<file path="src/rtl/dna_match_engine_if.sv">
// dna_match_engine_if: search request and result bus for dna_match_engine
interface dna_match_engine_if;
  logic        start;
  logic [44:0] ref_seq;
  logic [44:0] query_seq;
  logic [44:0] seq1;
  logic [44:0] seq2;
  logic [3:0]  index10;
  logic [3:0]  index1;
  logic        found;
  logic        busy;
  logic        done;
  modport master (
    output start, ref_seq, query_seq,
    input  seq1, seq2, index10, index1, found, busy, done
  );
  modport slave (
    input  start, ref_seq, query_seq,
    output seq1, seq2, index10, index1, found, busy, done
  );
endinterface

</file>
<file path="src/rtl/dna_match_engine.sv">
// dna_match_engine: sliding query-vs-reference search with BCD 1-based match index.
// Define DNA_MISMATCH_TOL_EN to accept alignments with a single base mismatch.
module dna_match_engine #(
  parameter int QLEN = 5
) (
  input logic CLOCK_100,
  input logic RESET,
  dna_match_engine_if.slave bus
);
  typedef enum logic [1:0] {S_IDLE, S_COMPARE, S_CONVERT, S_DONE} state_t;
  localparam logic [44:0] QMASK = (45'd1 << (3 * QLEN)) - 45'd1;
  localparam logic [3:0] LAST = 4'(15 - QLEN);
  state_t      r_state;
  logic [3:0]  r_pos;
  logic [3:0]  r_tens;
  logic [4:0]  r_bin;
  logic [44:0] r_ref;
  logic [44:0] r_query;
  logic [44:0] r_seq1;
  logic [44:0] r_seq2;
  logic [3:0]  r_idx10;
  logic [3:0]  r_idx1;
  logic        r_found;
  logic        r_busy;
  logic        r_done;
  logic [44:0] w_win;
  logic        w_hit;
  assign w_win = r_ref >> (3 * r_pos);
`ifdef DNA_MISMATCH_TOL_EN
  logic [14:0] w_mm;
  always_comb begin
    w_mm = '0;
    for (int j = 0; j < QLEN; j++) w_mm[j] = w_win[3*j +: 3] != r_query[3*j +: 3];
  end
  // zero or one bit set in the mismatch vector means at most one differing base
  assign w_hit = (w_mm & (w_mm - 15'd1)) == 15'd0;
`else
  assign w_hit = (w_win & QMASK) == r_query;
`endif
  always_ff @(posedge CLOCK_100) begin
    if (RESET) begin
      r_state <= S_IDLE;
      r_pos   <= '0;
      r_tens  <= '0;
      r_bin   <= '0;
      r_ref   <= '0;
      r_query <= '0;
      r_seq1  <= '0;
      r_seq2  <= '0;
      r_idx10 <= 4'hF;
      r_idx1  <= 4'hF;
      r_found <= 1'b0;
      r_busy  <= 1'b0;
      r_done  <= 1'b0;
    end else begin
      unique case (r_state)
        S_IDLE: if (bus.start) begin
          r_ref   <= bus.ref_seq;
          r_query <= bus.query_seq & QMASK;
          r_seq1  <= bus.ref_seq;
          r_pos   <= '0;
          r_tens  <= '0;
          r_busy  <= 1'b1;
          r_state <= S_COMPARE;
        end
        S_COMPARE: if (w_hit) begin
          r_bin   <= 5'(r_pos) + 5'd1;
          r_tens  <= '0;
          r_state <= S_CONVERT;
        end else if (r_pos == LAST) begin
          r_found <= 1'b0;
          r_idx10 <= 4'hF;
          r_idx1  <= 4'hF;
          r_seq2  <= r_query;
          r_done  <= 1'b1;
          r_state <= S_DONE;
        end else begin
          r_pos <= r_pos + 4'd1;
        end
        S_CONVERT: if (r_bin >= 5'd10) begin
          r_bin  <= r_bin - 5'd10;
          r_tens <= r_tens + 4'd1;
        end else begin
          r_idx10 <= r_tens;
          r_idx1  <= r_bin[3:0];
          r_found <= 1'b1;
          r_seq2  <= r_query << (3 * r_pos);
          r_done  <= 1'b1;
          r_state <= S_DONE;
        end
        S_DONE: begin
          r_done  <= 1'b0;
          r_busy  <= 1'b0;
          r_state <= S_IDLE;
        end
        default: r_state <= S_IDLE;
      endcase
    end
  end
  assign bus.seq1    = r_seq1;
  assign bus.seq2    = r_seq2;
  assign bus.index10 = r_idx10;
  assign bus.index1  = r_idx1;
  assign bus.found   = r_found;
  assign bus.busy    = r_busy;
  assign bus.done    = r_done;
endmodule

</file>
<file path="src/flat_wrapper.sv">
// flat-port wrapper written by rule: the top's interface ports become plain ports
module dna_match_engine_flat 
#(
  parameter int QLEN = 5
)
  (CLOCK_100, RESET, bus_start, bus_ref_seq, bus_query_seq, bus_seq1, bus_seq2, bus_index10, bus_index1, bus_found, bus_busy, bus_done);
  dna_match_engine_if bus_i ();
  input logic CLOCK_100;
  input logic RESET;
  input wire logic [$bits(bus_i.start)-1:0] bus_start;
  input wire logic [$bits(bus_i.ref_seq)-1:0] bus_ref_seq;
  input wire logic [$bits(bus_i.query_seq)-1:0] bus_query_seq;
  output wire logic [$bits(bus_i.seq1)-1:0] bus_seq1;
  output wire logic [$bits(bus_i.seq2)-1:0] bus_seq2;
  output wire logic [$bits(bus_i.index10)-1:0] bus_index10;
  output wire logic [$bits(bus_i.index1)-1:0] bus_index1;
  output wire logic [$bits(bus_i.found)-1:0] bus_found;
  output wire logic [$bits(bus_i.busy)-1:0] bus_busy;
  output wire logic [$bits(bus_i.done)-1:0] bus_done;
  assign bus_i.start = bus_start;
  assign bus_i.ref_seq = bus_ref_seq;
  assign bus_i.query_seq = bus_query_seq;
  assign bus_seq1 = bus_i.seq1;
  assign bus_seq2 = bus_i.seq2;
  assign bus_index10 = bus_i.index10;
  assign bus_index1 = bus_i.index1;
  assign bus_found = bus_i.found;
  assign bus_busy = bus_i.busy;
  assign bus_done = bus_i.done;
  dna_match_engine #(.QLEN(QLEN)) u_core (.CLOCK_100(CLOCK_100), .RESET(RESET), .bus(bus_i));
endmodule
</file>
<file path="config.mk">
export PLATFORM = asap7
export DESIGN_NAME = dna_match_engine_flat
export DESIGN_NICKNAME = d
export VERILOG_FILES = /design/src/rtl/dna_match_engine_if.sv /design/src/rtl/dna_match_engine.sv /design/src/flat_wrapper.sv
export SDC_FILE = /design/constraint.sdc
export NUM_CORES = 1
export LEC_CHECK = 0
export ABC_AREA = 1
export BUFFER_PORTS_ARGS = -buffer_cell BUFx4_ASAP7_75t_R
export CAP_MARGIN = 20
export CORE_ASPECT_RATIO = 0.8
export CORE_MARGIN = 0.75
export CORE_UTILIZATION = 35
export CORNER = WC
export DETAILED_ROUTE_END_ITERATION = 10
export PLACE_DENSITY_LB_ADDON = 0.2
export SLEW_MARGIN = 20
export SYNTH_ARGS = -nofsm -noshare
export SYNTH_HDL_FRONTEND = slang
export SYNTH_SLANG_ARGS = --single-unit
</file>
<file path="constraint.sdc">
# times in ps, capacitances in fF
create_clock -name CLOCK_100 -period 900 [get_ports CLOCK_100]
set_input_delay 270 -clock CLOCK_100 [delete_from_list [all_inputs] [get_ports CLOCK_100]]
set_output_delay 270 -clock CLOCK_100 [all_outputs]
set_load 2 [all_outputs]
</file>
; After elaboration in Yosys (flattened, before gate mapping)
; Index checks and enable logic that the tools add are counted.
[op_classes]
mul = 1
n_shift = 2
n_reduce_logical = 14
addsub = 4
eq_ne = 13
muxes = 34
order_cmp = 1
[op_table]
columns = cell, n
row1 = 45-bit 2-to-1 mux, 3
row2 = 45-bit one-hot mux with 2 select lines, 1
row3 = 15-bit by 6-bit left shift with 45-bit output, 1
row4 = 45-bit by 6-bit >> shifter with 15-bit output, 1
row5 = 4-bit 2-to-1 mux, 9
row6 = 4-bit one-hot mux with 2 select lines, 3
row7 = 4-bit AND reduction, 4
row8 = 15-bit == test, 1
row9 = 4-bit one-hot mux with 3 select lines, 1
row10 = 5-bit 2-to-1 mux, 2
row11 = 5-bit one-hot mux with 2 select lines, 1
row12 = 4-bit by 1-bit adder with 4-bit output (second input constant), 2
row13 = 2-bit 2-to-1 mux, 4
row14 = 2-bit inequality test (second input constant), 4
row15 = 2-bit one-hot mux with 4 select lines, 1
row16 = 2-bit by 4-bit multiplier with 6-bit output (first input constant), 1
row17 = 1-bit 2-to-1 mux, 6
row18 = 2-bit by 1-bit inequality test with 1-bit output (second input constant), 3
row19 = 3-bit AND reduction, 2
row20 = 2-bit nonzero test, 3
row21 = 3-bit nonzero test, 2
row22 = 4-bit by 1-bit adder with 5-bit output (second input constant), 1
row23 = 5-bit by 4-bit >= comparator with 1-bit output (second input constant), 1
row24 = 5-bit by 4-bit subtractor with 5-bit output (second input constant), 1
row25 = other kinds (8), 11
[word_totals]
register_bits = 131
wordCells = 81
inputBits = 93

; Depth between registers and ports, before layout
; Gate-level depths: netlist of run 1.
[logic_depth]
ltp_word = 5
ltp_mapped = 22
mapped_depth_nobuf = 19

; Worst setup path before layout of run 1
; Ideal clock, no wire load.
[synth_timing]
path_type = register to register
from = reg u_core.r_pos[1]
to = reg u_core.r_seq2[32] (netlist: u_core.bus.seq2[32])
path_stages_with_launch = 21
required_time_ps = 870.1
setup_time_ps = 29.9
synth_period_minus_slack_ps = 722.8
setup_slack_ps = 177.2
arrival_ps = 692.9
cell_sequence = DFFHQNx1 BUFx6f INVx1 AOI21x1 OAI21x1 BUFx3 BUFx6f OAI21x1 NAND2x1 AOI21x1 NAND3x1 XOR2x2 NAND2x1 NOR2x1 NAND2x1 NOR2x1 AOI21x1 BUFx3 BUFx6f NAND3x1 AOI21x1
[synth_between]
elab_chain_cells = 5
elab_cells_between_ends = 10
classes_between = mul (1) / eq/ne (4) / shift (2) / mux (2) / reduce/logical (1)
[synth_rtl]
columns = item, line_no
row1 = "start, declared", dna_match_engine.sv:14  ; logic [3:0] r_pos;
row2 = "start signal, assigned", dna_match_engine.sv:78  ; r_pos <= r_pos + 4'd1;
row3 = 2-bit by 4-bit multiplier with 6-bit output, "dna_match_engine.sv:28, dna_match_engine.sv:87"
row4 = 45-bit by 6-bit >> shifter with 15-bit output, dna_match_engine.sv:28  ; assign w_win = r_ref >> (3 * r_pos);
row5 = 15-bit == test, dna_match_engine.sv:38  ; assign w_hit = (w_win & QMASK) == r_query;
row6 = 2-bit inequality test (no line), -
row7 = 4-bit AND reduction (no line), -
row8 = "end signal, assigned", dna_match_engine.sv:74  ; r_seq2 <= r_query;
row9 = "end signal, assigned", dna_match_engine.sv:87  ; r_seq2 <= r_query << (3 * r_pos);
row10 = "end, declared", dna_match_engine.sv:20  ; logic [44:0] r_seq2;
; Parallel ways exist; a longest one is shown, timed or not. The select of a mux whose other input is x is not followed.
; A chain may end at the register's enable or synchronous reset.

; Worst setup path in the final report of run 1
[layout_timing]
from = reg u_core.r_pos[0]
to = reg u_core.r_seq2[10] (netlist: u_core.bus.seq2[10])
; Same word-level chain as after synthesis.

==> results.txt, run 1 <==
----------------------------------------------------
[Run status]
  Status ... finished clean

[Routing]
  Vias after detailed routing ... approximately 14000
  Highest routed metal layer ... M5
  Drt via density ... around 7.5
  Wl on M2 ... 2130 um
  M3 wirelength from detailed routing ... about 1900 um
  Detailed-routing iteration count for the pre-antenna-repair pass ... 4
  WL per Instance ... between 2 and 2.5 um
  First-iteration detailed-routing DRC count ... approximately 200
  Post-route ant nets ... 0
  Total length of routed wires ... between 4000 and 5000 um
  Remaining design rule violation count ... 0
  M4 wire length ... around 330 um

[Pwr]
  Total net switching power ... between 0.2 and 0.25 mW
  Int Power ... 0.382 mW
  Share of total power in sequential cells ... 27.6%
  Logic pwr share ... between 30% and 40%
  Switching Share ... between 30% and 40%
  Clock power share ... 35.7%
  VDD IR max ... 0.00152 V
  Power after layout ... about 0.6 mW
  Leakage component of the power ... about 2700 nW
  Pwr per Cell Area ... between 2000 and 3000 mW/mm^2

[Clock tree]
  # clock sinks ... 131
  Cells resized by post-CTS repair ... 0
  Cts bufs inserted ... 17
  Worst-Skew Late Latency ... 117 ps
  Number of buffers inserted by post-CTS setup repair ... 0
  CTS Hold Buffers Added ... 0
  H-Tree Depth ... 4
  Library cell used as clock root buffer ... BUFx8_ASAP7_75t_R
  Clock-pin slew on the worst setup and hold paths ... just over 20 ps
  TritonCTS clock tree ... built
  Maximum clock path buffer count ... 2

[Critical path]
  Critical path class ... reg -> reg
  Critical Path Start Type ... register
  Critical path peak fanout ... 37
  CP Data Required Time ... 984 ps
  Endpoint kind of the worst setup timing path ... register
  Data arrival time of the critical path ... between 900 and 1000 ps

[Placement]
  Count of port buffers added during placement ... approximately 160
  HPWL reported at the end of detailed placement ... approximately 3500 um
  Final weighted congestion in routability-driven placement ... between 0.5 and 0.6

[Floorplan]
  Site row count ... 73
  Initial core utilization ... a little over a third
  Die Y ... approximately 21 um
  I/O Pins ... approximately 190
  Die Outline Area ... around 560 um^2
  Total core area ... 490 um^2
  DIE WIDTH ... approximately 26 um

[Logic synthesis]
  Area fraction in compound gates after synthesis ... 41.1%
  Synthesized instance count ... ~1500
  Count of distinct cell types in the synthesized netlist ... 33
  Adder-cell share of the synthesized area ... 0%
  Simple-Gate Fraction of Synth Area ... 23.2%
  Number of warnings issued by yosys ... 1
  Most used flip-flop cell after synthesis ... DFFHQNx1_ASAP7_75t_R
  Dominant cells by area after synthesis ... DFFHQNx1_ASAP7_75t_R 22%, OAI21x1_ASAP7_75t_R 15%, AOI21x1_ASAP7_75t_R 11%
  Post-synthesis sequential area ratio ... 22.1%
  Xor/xnor cell area share of the yosys netlist ... approximately 2.9%
  Post-synth top cells ... 222 x OAI21x1_ASAP7_75t_R, 208 x NOR2x1_ASAP7_75t_R, 184 x INVx1_ASAP7_75t_R, 168 x AOI21x1_ASAP7_75t_R
  Mapped cell area ... 173 um^2
  Library cell with the highest instance count after synthesis ... OAI21x1_ASAP7_75t_R
  Largest area contributor in the synthesized netlist ... DFFHQNx1_ASAP7_75t_R
  Avg Synthesized Cell Area ... between 0.1 and 0.15 um^2
  Largest family of logic cells by synthesized area ... compound AO/OA/AOI/OAI gates
  Post-Syn Nets ... 1610
  Post-synth top area share ... ~22%
  Seq cells post-synth ... about 130
  Share of flip-flops with an asynchronous set or reset after synthesis ... 0%

[Global routing]
  Pin count of the biggest net entering global routing ... 62
  Congestion Overflow GR ... 0
  Wire length of the first global-routing pass ... around 6800 um
  Via count of the first global-routing pass ... around 12000
  Global-route usage over all layers ... a little under a tenth

[STA]
  Setup Viol. Count Final ... 0
  Slew margin rel. ... roughly 26%
  Final-report hold violation count ... 0
  Fin crit period ... just under 900 ps
  Period utilization ... 96.2%
  Peak clock frequency supported by timing ... between 1000 and 1500 MHz
  Setup skew after layout ... about 8.5 ps
  Worst slew pin tran ... 238 ps
  Final slew viol count ... 0
  Accumulated negative setup slack ... 0 ps
  Setup repair after global routing missed its margin ... false

[Worst hold path]
  Worst hold-check path type ... reg -> reg

[Final layout]
  Antenna cell count ... 0
  Layout cell share with drive strength beyond 1 ... 30.1%
  Net count, final ... around 1700
  Area delta synth->final ... 14.9%

[Run]
  Max Cap Violations ... 0

----------------------------------------------------
==> area by class of cell <==
type	count	area [um^2]
flip-flops and latches	131	38.2
multi-input cells	1080	116
well taps	146	4.26
repair buffers	227	23.4
fillers	2512	291
inverters	190	8.51
clock inverters	9	1.14
clock buffers	23	7.10
==> critical path, stage by stage, from the launching register on <==
cell and delay, ps:
DFFHQNx3_ASAP7_75t_R 130, BUFx6f_ASAP7_75t_R 71, AOI21x1_ASAP7_75t_R 33, OAI21x1_ASAP7_75t_R 36
BUFx6f_ASAP7_75t_R 69, OAI21x1_ASAP7_75t_R 38, NAND2x1_ASAP7_75t_R 36, AOI21x1_ASAP7_75t_R 21
AOI21x1_ASAP7_75t_R 27, AOI21x1_ASAP7_75t_R 31, XOR2x2_ASAP7_75t_R 59, NOR2x1_ASAP7_75t_R 20
NAND3x1_ASAP7_75t_R 32, NOR2x1_ASAP7_75t_R 35, AOI21x1_ASAP7_75t_R 33, BUFx6f_ASAP7_75t_R 44
BUFx3_ASAP7_75t_R 43, NAND3x1_ASAP7_75t_R 19, AOI21x1_ASAP7_75t_R 19
==> power by group through the flow <==
stage	clock [mW]	sequential [mW]	combinational, mW
after CTS	0.214	0.163	0.218
after floorplan	0	0.164	0.180
after global routing	0.219	0.164	0.227
after detailed placement	0	0.167	0.217
final	0.211	0.163	0.217
after global placement	0	0.167	0.216
==> stage by stage <==
| stage | cells | utilization, % | hold WS (ps) | setup slack (ps) | cell area [um^2] |
|---|---|---|---|---|---|
| floorplan | 1517 | - | 94.1 | 177 | 173 |
| global placement | 1774 | 39.0 | 93.1 | 60.3 | 191 |
| detailed placement | 1774 | 39.0 | 93.2 | 55.2 | 191 |
| CTS | 1806 | 40.7 | 93.8 | 44.0 | 199 |
| global route | 1806 | 40.7 | 96.9 | 3.09 | 199 |
| finish | 1806 | 40.7 | 92.4 | 34.6 | 199 |
==> worst paths after layout <==
check,from,endpoint,slack [ps],cells past startpoint
worst min-delay path,u_core.bus.seq2[27]$_SDFFE_PP0P_,u_core.bus.seq2[27]$_SDFFE_PP0P_,92,3
worst max-delay path,u_core.r_pos[0]$_SDFFE_PP0P_,u_core.bus.seq2[10]$_SDFFE_PP0P_,35,18
worst max register to register,u_core.r_pos[0]$_SDFFE_PP0P_,u_core.bus.seq2[10]$_SDFFE_PP0P_,35,18
worst min register to register,u_core.bus.seq2[27]$_SDFFE_PP0P_,u_core.bus.seq2[27]$_SDFFE_PP0P_,92,3
==> cell families (layout without fill, tap and decap cells) <==
logic type / Yosys count / count (layout)
simple gates: 407 / 407
xor+xnor: 31 / 31
compound gates: 642 / 642
buf+inv: 306 / 449
flops: 131 / 131
==> flip-flops by register name, indices dropped and copies added (netlist names) <==
register	flops
u_core.r_ref	45
u_core.r_pos	4
u_core.bus.found	1
u_core.r_query	15
u_core.r_bin	5
u_core.r_tens	4
u_core.bus.index1	4
u_core.r_state	2
u_core.bus.busy	1
u_core.bus.done	1
u_core.bus.index10	4
u_core.bus.seq2	45
==> placed cells by master (no fill, tap or decap), drive strengths merged, types with 2 or more instances in the layout <==
cell type / instances
BUF: 250
OAI21: 222
NOR2: 212
INV: 198
AOI21: 168
OA21: 131
DFFHQN: 131
AO21: 78
AND2: 59
NAND2: 58
NAND3: 52
XOR2: 30
AO32: 21
AND3: 18
AO22: 9
NOR3: 5
OAI22: 4
AO221: 4
OA211: 2
OR3: 2
AOI22: 2
==> routing by layer <==
metal	up-vias	GRT usage (%)
M7	-	0
M6	0	0
M5	0	1.79
M4	124	2.72
M3	642	16.5
M2	7441	25.8
M1	5304	-
No activity file was read; power rests on OpenSTA's default activity.
==> inputs of run 2 (changes only) <==
--- a/config.mk
+++ b/config.mk
@@ -8,7 +8,7 @@
 export ABC_AREA = 1
 export BUFFER_PORTS_ARGS = -buffer_cell BUFx4_ASAP7_75t_R
 export CAP_MARGIN = 20
-export CORE_ASPECT_RATIO = 0.8
+export CORE_ASPECT_RATIO = 2
 export CORE_MARGIN = 0.75
 export CORE_UTILIZATION = 35
 export CORNER = WC
==> results.txt, run 2 (synthesized netlist as in run 1, its figures left out) <==
----------------------------------------------------
[STA]
  Period utilization ... 95.6%
  Peak clock frequency supported by timing ... ~1200 MHz
  Worst slew pin tran ... 237 ps
  Slew margin rel. ... roughly a quarter
  Final-report hold violation count ... 0
  Setup Viol. Count Final ... 0
  Setup skew after layout ... 10.6 ps
  Fin crit period ... roughly 860 ps
  Setup repair after global routing missed its margin ... false
  Accumulated negative setup slack ... 0 ps
  Final slew viol count ... 0

[Worst hold path]
  Hold Path Depth ... 3
  Endpoint of the worst hold path ... u_core.bus.seq2[18]$_SDFFE_PP0P_
  Hold path startpoint ... u_core.bus.seq2[18]$_SDFFE_PP0P_
  Worst hold-check path type ... reg -> reg

[Clock tree]
  # clock sinks ... 131
  Clock-pin slew on the worst setup and hold paths ... a little under 20 ps
  Library cell used as clock root buffer ... BUFx8_ASAP7_75t_R
  Number of buffers inserted by post-CTS setup repair ... 0
  H-Tree Depth ... 4
  Cts bufs inserted ... 17
  Worst-Skew Late Latency ... between 100 and 150 ps
  Maximum clock path buffer count ... 2
  CTS Hold Buffers Added ... 0
  TritonCTS clock tree ... built
  Cells resized by post-CTS repair ... 0

[Critical path]
  Data arrival time of the critical path ... around 950 ps
  Cells on worst reg2reg path ... 19
  CP Data Required Time ... around 1000 ps
  Critical Path Start Type ... register
  Endpoint kind of the worst setup timing path ... register
  Critical R2R Capture ... u_core.bus.seq2[14]$_SDFFE_PP0P_
  Launching point of the worst reg2reg path ... u_core.r_pos[0]$_SDFFE_PP0P_
  Register-to-register path setup slack ... 40 ps
  Critical path class ... reg -> reg
  Critical path peak fanout ... 19

[Final layout]
  Number of standard cells in the layout, taps in and fillers out ... approximately 1900
  Net count, final ... between 1500 and 2000
  Count of filler cells inserted in the layout ... ~2600
  Area delta synth->final ... 17.4%
  Most common library cell in the layout ignoring fill and taps ... OAI21x1_ASAP7_75t_R
  End-of-flow core utilization ... 41.3%
  Antenna cell count ... 0
  Commonest non-fill, non-tap cells in the layout ... 222 x OAI21x1_ASAP7_75t_R, 208 x NOR2x1_ASAP7_75t_R, 181 x INVx1_ASAP7_75t_R
  Layout cell share with drive strength beyond 1 ... around 31%

[Global routing]
  Pin count of the biggest net entering global routing ... 62
  Congestion Overflow GR ... 0
  Via count of the first global-routing pass ... around 13000
  Wire length of the first global-routing pass ... around 6800 um
  Global-route usage over all layers ... 9.52%

[Floorplan]
  Initial core utilization ... a little over a third
  Site row count ... about 120
  Total core area ... ~490 um^2
  I/O Pins ... 194
  Die Y ... 33.0 um
  Die Outline Area ... around 570 um^2
  DIE WIDTH ... between 15 and 20 um

[Routing]
  Detailed-routing iteration count for the pre-antenna-repair pass ... 4
  Remaining design rule violation count ... 0
  First-iteration detailed-routing DRC count ... 180
  Drt via density ... 6.82
  Total length of routed wires ... 4390 um
  WL per Instance ... 2.30 um
  Vias after detailed routing ... between 10000 and 15000
  Post-route ant nets ... 0

[Run status]
  Status ... finished clean

[Placement]
  Count of port buffers added during placement ... between 150 and 200
  Post-Place Cells ... around 1900
  HPWL reported at the end of detailed placement ... 3570 um
  Final weighted congestion in routability-driven placement ... between 0.6 and 0.7

[Pwr]
  Pwr per Cell Area ... approximately 2900 mW/mm^2
  VDD IR max ... between 0.0015 and 0.002 V
  Leakage component of the power ... between 2000 and 3000 nW

[Run]
  Max Cap Violations ... 0

----------------------------------------------------
## run 2: final cells by class
cell class / count / area, um^2 / area share (%)
tap: 232 / 6.77 / 3.33
sequential: 131 / 38.2 / 18.8
clock buffer: 24 / 7.54 / 3.71
inverter: 190 / 8.51 / 4.19
clock inverter: 8 / 1.22 / 0.602
multi-input combinational: 1080 / 116 / 57.3
timing repair buffer: 248 / 24.6 / 12.1
## run 2: metrics by stage
stage	area [um^2]	hold slack (ps)	power, mW	setup WS (ps)
floorplan	173	94.1	0.344	177
global placement	195	92.0	0.383	41.1
detailed placement	195	92.9	0.384	35.2
CTS	203	93.1	0.602	26.9
global route	203	97.4	0.617	2.85
finish	203	92.4	0.598	39.6
## run 2: critical path, stage by stage (launching register included)
cell and delay [ps]:
DFFHQNx3_ASAP7_75t_R 148, OAI21x1_ASAP7_75t_R 68, AOI21x1_ASAP7_75t_R 34, INVx1_ASAP7_75t_R 30, NAND2x2_ASAP7_75t_R 34, INVx3_ASAP7_75t_R 22
BUFx5_ASAP7_75t_R 55, OAI21x1_ASAP7_75t_R 40, AOI21x1_ASAP7_75t_R 28, NOR2x1_ASAP7_75t_R 30, NAND2x1_ASAP7_75t_R 29, XOR2x2_ASAP7_75t_R 49
NAND2x1_ASAP7_75t_R 19, NOR2x1_ASAP7_75t_R 21, NAND2x1_ASAP7_75t_R 22, NOR2x1_ASAP7_75t_R 27, AOI21x1_ASAP7_75t_R 36, BUFx6f_ASAP7_75t_R 57
NAND3x1_ASAP7_75t_R 29, AOI21x1_ASAP7_75t_R 23
## run 2: worst max-delay path by stage
stage	start	end	slack, ps	cells after the start
floorplan	u_core.r_pos[1]$_SDFFE_PP0P_	u_core.bus.seq2[32]$_SDFFE_PP0P_	177	20
detailed placement	u_core.r_pos[1]$_SDFFE_PP0P_	u_core.bus.index1[3]$_SDFFE_PP1P_	35	20
CTS	u_core.r_pos[1]$_SDFFE_PP0P_	u_core.bus.seq2[14]$_SDFFE_PP0P_	27	20
global route	u_core.r_pos[0]$_SDFFE_PP0P_	u_core.bus.seq2[14]$_SDFFE_PP0P_	3	19
finish	u_core.r_pos[0]$_SDFFE_PP0P_	u_core.bus.seq2[14]$_SDFFE_PP0P_	40	19
global placement	u_core.r_pos[1]$_SDFFE_PP0P_	u_core.bus.index1[3]$_SDFFE_PP1P_	41	20
## run 2: routing by layer
metal / GRT usage [%] / vias up / routed length, um
M5: 2.78 / 0 / 140
M3: 23.2 / 513 / 2570
M2: 17.8 / 7092 / 1480
M4: 1.57 / 92 / 201
M6: 0 / 0 / 0
M7: 0 / - / 0
M1: - / 5346 / -
## run 2: where the power goes
group	leakage [nW]	internal (mW)	switching, mW
logic	2220	0.0916	0.123
clock network	179	0.147	0.0716
registers	356	0.152	0.0103
==> inputs of run 3 (changes only) <==
--- a/config.mk
+++ b/config.mk
@@ -5,7 +5,7 @@
 export SDC_FILE = /design/constraint.sdc
 export NUM_CORES = 1
 export LEC_CHECK = 0
-export ABC_AREA = 1
+export ABC_AREA = 0
 export BUFFER_PORTS_ARGS = -buffer_cell BUFx4_ASAP7_75t_R
 export CAP_MARGIN = 20
 export CORE_ASPECT_RATIO = 2
@@ -13,7 +13,7 @@
 export CORE_UTILIZATION = 35
 export CORNER = WC
 export DETAILED_ROUTE_END_ITERATION = 10
-export PLACE_DENSITY_LB_ADDON = 0.2
+export PLACE_DENSITY_LB_ADDON = 0.1
 export SLEW_MARGIN = 20
 export SYNTH_ARGS = -nofsm -noshare
 export SYNTH_HDL_FRONTEND = slang
==> results.txt, run 3 <==
----------------------------------------------------
[Run status]
  Status ... finished clean

[Logic synthesis]
  Dominant cells by area after synthesis ... DFFHQNx1_ASAP7_75t_R 24%, OA211x2_ASAP7_75t_R 14%, BUFx2_ASAP7_75t_R 8.4%
  Largest area contributor in the synthesized netlist ... DFFHQNx1_ASAP7_75t_R
  Count of distinct cell types in the synthesized netlist ... 37
  Post-synth top area share ... 24.0%
  Post-synthesis sequential area ratio ... 24.0%
  Share of flip-flops with an asynchronous set or reset after synthesis ... 0%
  Most used flip-flop cell after synthesis ... DFFHQNx1_ASAP7_75t_R
  Mapped cell area ... between 150 and 200 um^2
  Number of warnings issued by yosys ... 1
  Avg Synthesized Cell Area ... 0.116 um^2
  Library cell with the highest instance count after synthesis ... OA211x2_ASAP7_75t_R
  Synthesized instance count ... roughly 1400
  Seq cells post-synth ... roughly 130
  Post-Syn Nets ... approximately 1500
  Post-synth top cells ... 197 x OA211x2_ASAP7_75t_R, 183 x BUFx2_ASAP7_75t_R, 131 x DFFHQNx1_ASAP7_75t_R, 127 x INVx1_ASAP7_75t_R, 95 x OR2x2_ASAP7_75t_R

[Critical path]
  Critical path capture point ... u_core.r_tens[2]$_SDFFE_PP0P_
  Critical path class ... reg -> reg
  CP max stage delay ... roughly 130 ps
  Critical path peak fanout ... 19
  Critical R2R Capture ... u_core.r_tens[2]$_SDFFE_PP0P_
  Worst-path cell chain ... BUFx3 > OR3x1 > BUFx3 > NAND2x1 > OA211x2 > OA21x2 > OA33x2 > BUFx2 > XNOR2x2 > OR4x1 > OR5x1 > BUFx6f > AND3x1 > OR3x1
  Crit path buf inv count ... 4
  Cells on worst reg2reg path ... 14
  Crit. path cell count ... 14
  Endpoint kind of the worst setup timing path ... register
  Launching point of the worst reg2reg path ... u_core.r_pos[1]$_SDFFE_PP0P_
  Critical Path Start Type ... register
  Register-to-register path setup slack ... about 16 ps
  Data arrival time of the critical path ... about 990 ps
  CP Data Required Time ... 1005 ps
  CP delay by family, top ... simple AND/OR/NAND/NOR gates
  Worst setup startpoint ... u_core.r_pos[1]$_SDFFE_PP0P_
  Slowest CP cell ... DFFHQNx3_ASAP7_75t_R

[Floorplan]
  DIE WIDTH ... approximately 17 um
  Total core area ... between 400 and 500 um^2
  Die Y ... between 30 and 40 um
  Site row count ... 111
  Initial core utilization ... 35.3%
  I/O Pins ... roughly 190
  Die Outline Area ... approximately 520 um^2

[Routing]
  Vias after detailed routing ... roughly 13000
  Post-route ant nets ... 0
  Total length of routed wires ... approximately 4700 um
  Detailed-routing iteration count for the pre-antenna-repair pass ... 4
  Drt via density ... between 7 and 8
  WL per Instance ... between 2 and 3 um
  First-iteration detailed-routing DRC count ... 385
  Remaining design rule violation count ... 0

[STA]
  Worst slew pin tran ... approximately 200 ps
  Final-report hold violation count ... 0
  Accumulated negative setup slack ... 0 ps
  Slew margin rel. ... 36.5%
  Peak clock frequency supported by timing ... 1130 MHz
  Fin crit period ... approximately 900 ps
  Final slew viol count ... 0
  Worst hold margin ... a little under 90 ps
  Setup Viol. Count Final ... 0
  Setup skew after layout ... around 11 ps
  Setup repair after global routing missed its margin ... false
  Period utilization ... a little over nine tenths

[Global routing]
  Via count of the first global-routing pass ... roughly 12000
  Global-route usage over all layers ... 10.8%
  Wire length of the first global-routing pass ... ~7000 um
  Congestion Overflow GR ... 0
  Pin count of the biggest net entering global routing ... 56

[Pwr]
  Clock power share ... a little over a third
  Switching Share ... 30.1%
  Total net switching power ... about 0.18 mW
  Pwr per Cell Area ... 3230 mW/mm^2
  Int Power ... just over 0.4 mW
  VDD IR max ... 0.00147 V
  Leakage component of the power ... 2550 nW
  Share of total power in sequential cells ... between 20% and 30%
  Logic pwr share ... about a third

[Clock tree]
  Maximum clock path buffer count ... 2
  H-Tree Depth ... 4
  Worst-Skew Late Latency ... roughly 120 ps
  # clock sinks ... ~130
  Library cell used as clock root buffer ... BUFx8_ASAP7_75t_R
  TritonCTS clock tree ... built
  Cts bufs inserted ... 17
  Clock-pin slew on the worst setup and hold paths ... about 19 ps

[Placement]
  HPWL reported at the end of detailed placement ... 3700 um
  Final weighted congestion in routability-driven placement ... a little under 0.7
  Count of port buffers added during placement ... roughly 160

[Final layout]
  Layout cell share with drive strength beyond 1 ... about half
  Commonest non-fill, non-tap cells in the layout ... 197 x OA211x2_ASAP7_75t_R, 163 x BUFx4_ASAP7_75t_R, 129 x DFFHQNx1_ASAP7_75t_R
  Register area ... between 30 and 40 um^2
  Net count, final ... 1531
  Area delta synth->final ... 14.7%
  Count of filler cells inserted in the layout ... roughly 2400
  Antenna cell count ... 0
  Multi-input gate area in the final layout ... 101 um^2
  Most common library cell in the layout ignoring fill and taps ... OA211x2_ASAP7_75t_R

[Worst hold path]
  Worst hold-check path type ... reg -> reg

[Run]
  Max Cap Violations ... 0

----------------------------------------------------
-- run 3: metrics by stage --
step | worst slack (ps) | area [um^2] | std cells | total power [mW] | utilization [%]
floorplan | 96.1 | 159 | 1378 | 0.340 | -
global placement | 18.2 | 174 | 1641 | 0.385 | 38.6
detailed placement | 13.9 | 174 | 1641 | 0.385 | 38.6
CTS | 2.28 | 182 | 1672 | 0.592 | 40.4
global route | 1.94 | 183 | 1672 | 0.607 | 40.4
finish | 16.1 | 183 | 1672 | 0.589 | 40.4
-- run 3: worst reg2reg max path: stages, from the launching register on --
cell and delay, ps:
DFFHQNx3_ASAP7_75t_R 127, BUFx3_ASAP7_75t_R 56, OR3x1_ASAP7_75t_R 54, BUFx3_ASAP7_75t_R 58, NAND2x1_ASAP7_75t_R 91, OA211x2_ASAP7_75t_R 68, OA21x2_ASAP7_75t_R 33, OA33x2_ASAP7_75t_R 41
BUFx2_ASAP7_75t_R 30, XNOR2x2_ASAP7_75t_R 51, OR4x1_ASAP7_75t_R 68, OR5x1_ASAP7_75t_R 88, BUFx6f_ASAP7_75t_R 40, AND3x1_ASAP7_75t_R 26, OR3x1_ASAP7_75t_R 43
-- run 3: repair_timing --
| action | CTS | global route |
|---|---|---|
| hold buffers | 0 | 0 |
| setup endpoints to repair | 0 | 35 |
| setup buffers | 0 | 0 |
| resized for setup | 0 | 4 |
-- run 3: logic make-up after synthesis --
family | Yosys count | share of synthesized area, %
buffers and inverters | 323 | 12.6
flip-flops | 131 | 24.0
XOR/XNOR | 15 | 1.51
AND/OR/NAND/NOR | 404 | 23.2
AO/OA/AOI/OAI | 505 | 38.6
-- run 3: per-layer routing --
metal	GRT usage (%)	wire length, um	up-vias
M1	-	-	5055
M2	18.9	1530	7131
M3	26.4	2780	588
M4	1.77	213	132
M5	3.96	205	4
M6	0.0120	0	4
M7	0.383	19	-
-- run 3: power by group through the flow --
stage	combinational, mW	clock [mW]	sequential, mW
floorplan	0.169	0	0.172
CTS	0.207	0.210	0.175
finish	0.208	0.207	0.175
global route	0.216	0.215	0.176
detailed placement	0.207	0	0.179
global placement	0.206	0	0.179
-- run 3: final cells by class --
class	count	area share (%)
multi-input cells	924	55.4
flip-flops and latches	131	20.9
repair buffers	235	12.7
clock buffers	24	3.98
well taps	222	3.55
inverters	129	3.15
clock inverters	7	0.343
-- run 3: how the worst min path moves through the flow --
stage                                      start  cells after the start  slack, ps                           end
finish              u_core.bus.done$_SDFFE_PP0P_                      1         89  u_core.bus.done$_SDFFE_PP0P_
global route        u_core.bus.done$_SDFFE_PP0P_                      1         94  u_core.bus.done$_SDFFE_PP0P_
CTS                 u_core.bus.done$_SDFFE_PP0P_                      1         91  u_core.bus.done$_SDFFE_PP0P_
detailed placement  u_core.bus.done$_SDFFE_PP0P_                      1         89  u_core.bus.done$_SDFFE_PP0P_
global placement    u_core.bus.done$_SDFFE_PP0P_                      1         90  u_core.bus.done$_SDFFE_PP0P_
floorplan           u_core.bus.done$_SDFFE_PP0P_                      1         83  u_core.bus.done$_SDFFE_PP0P_
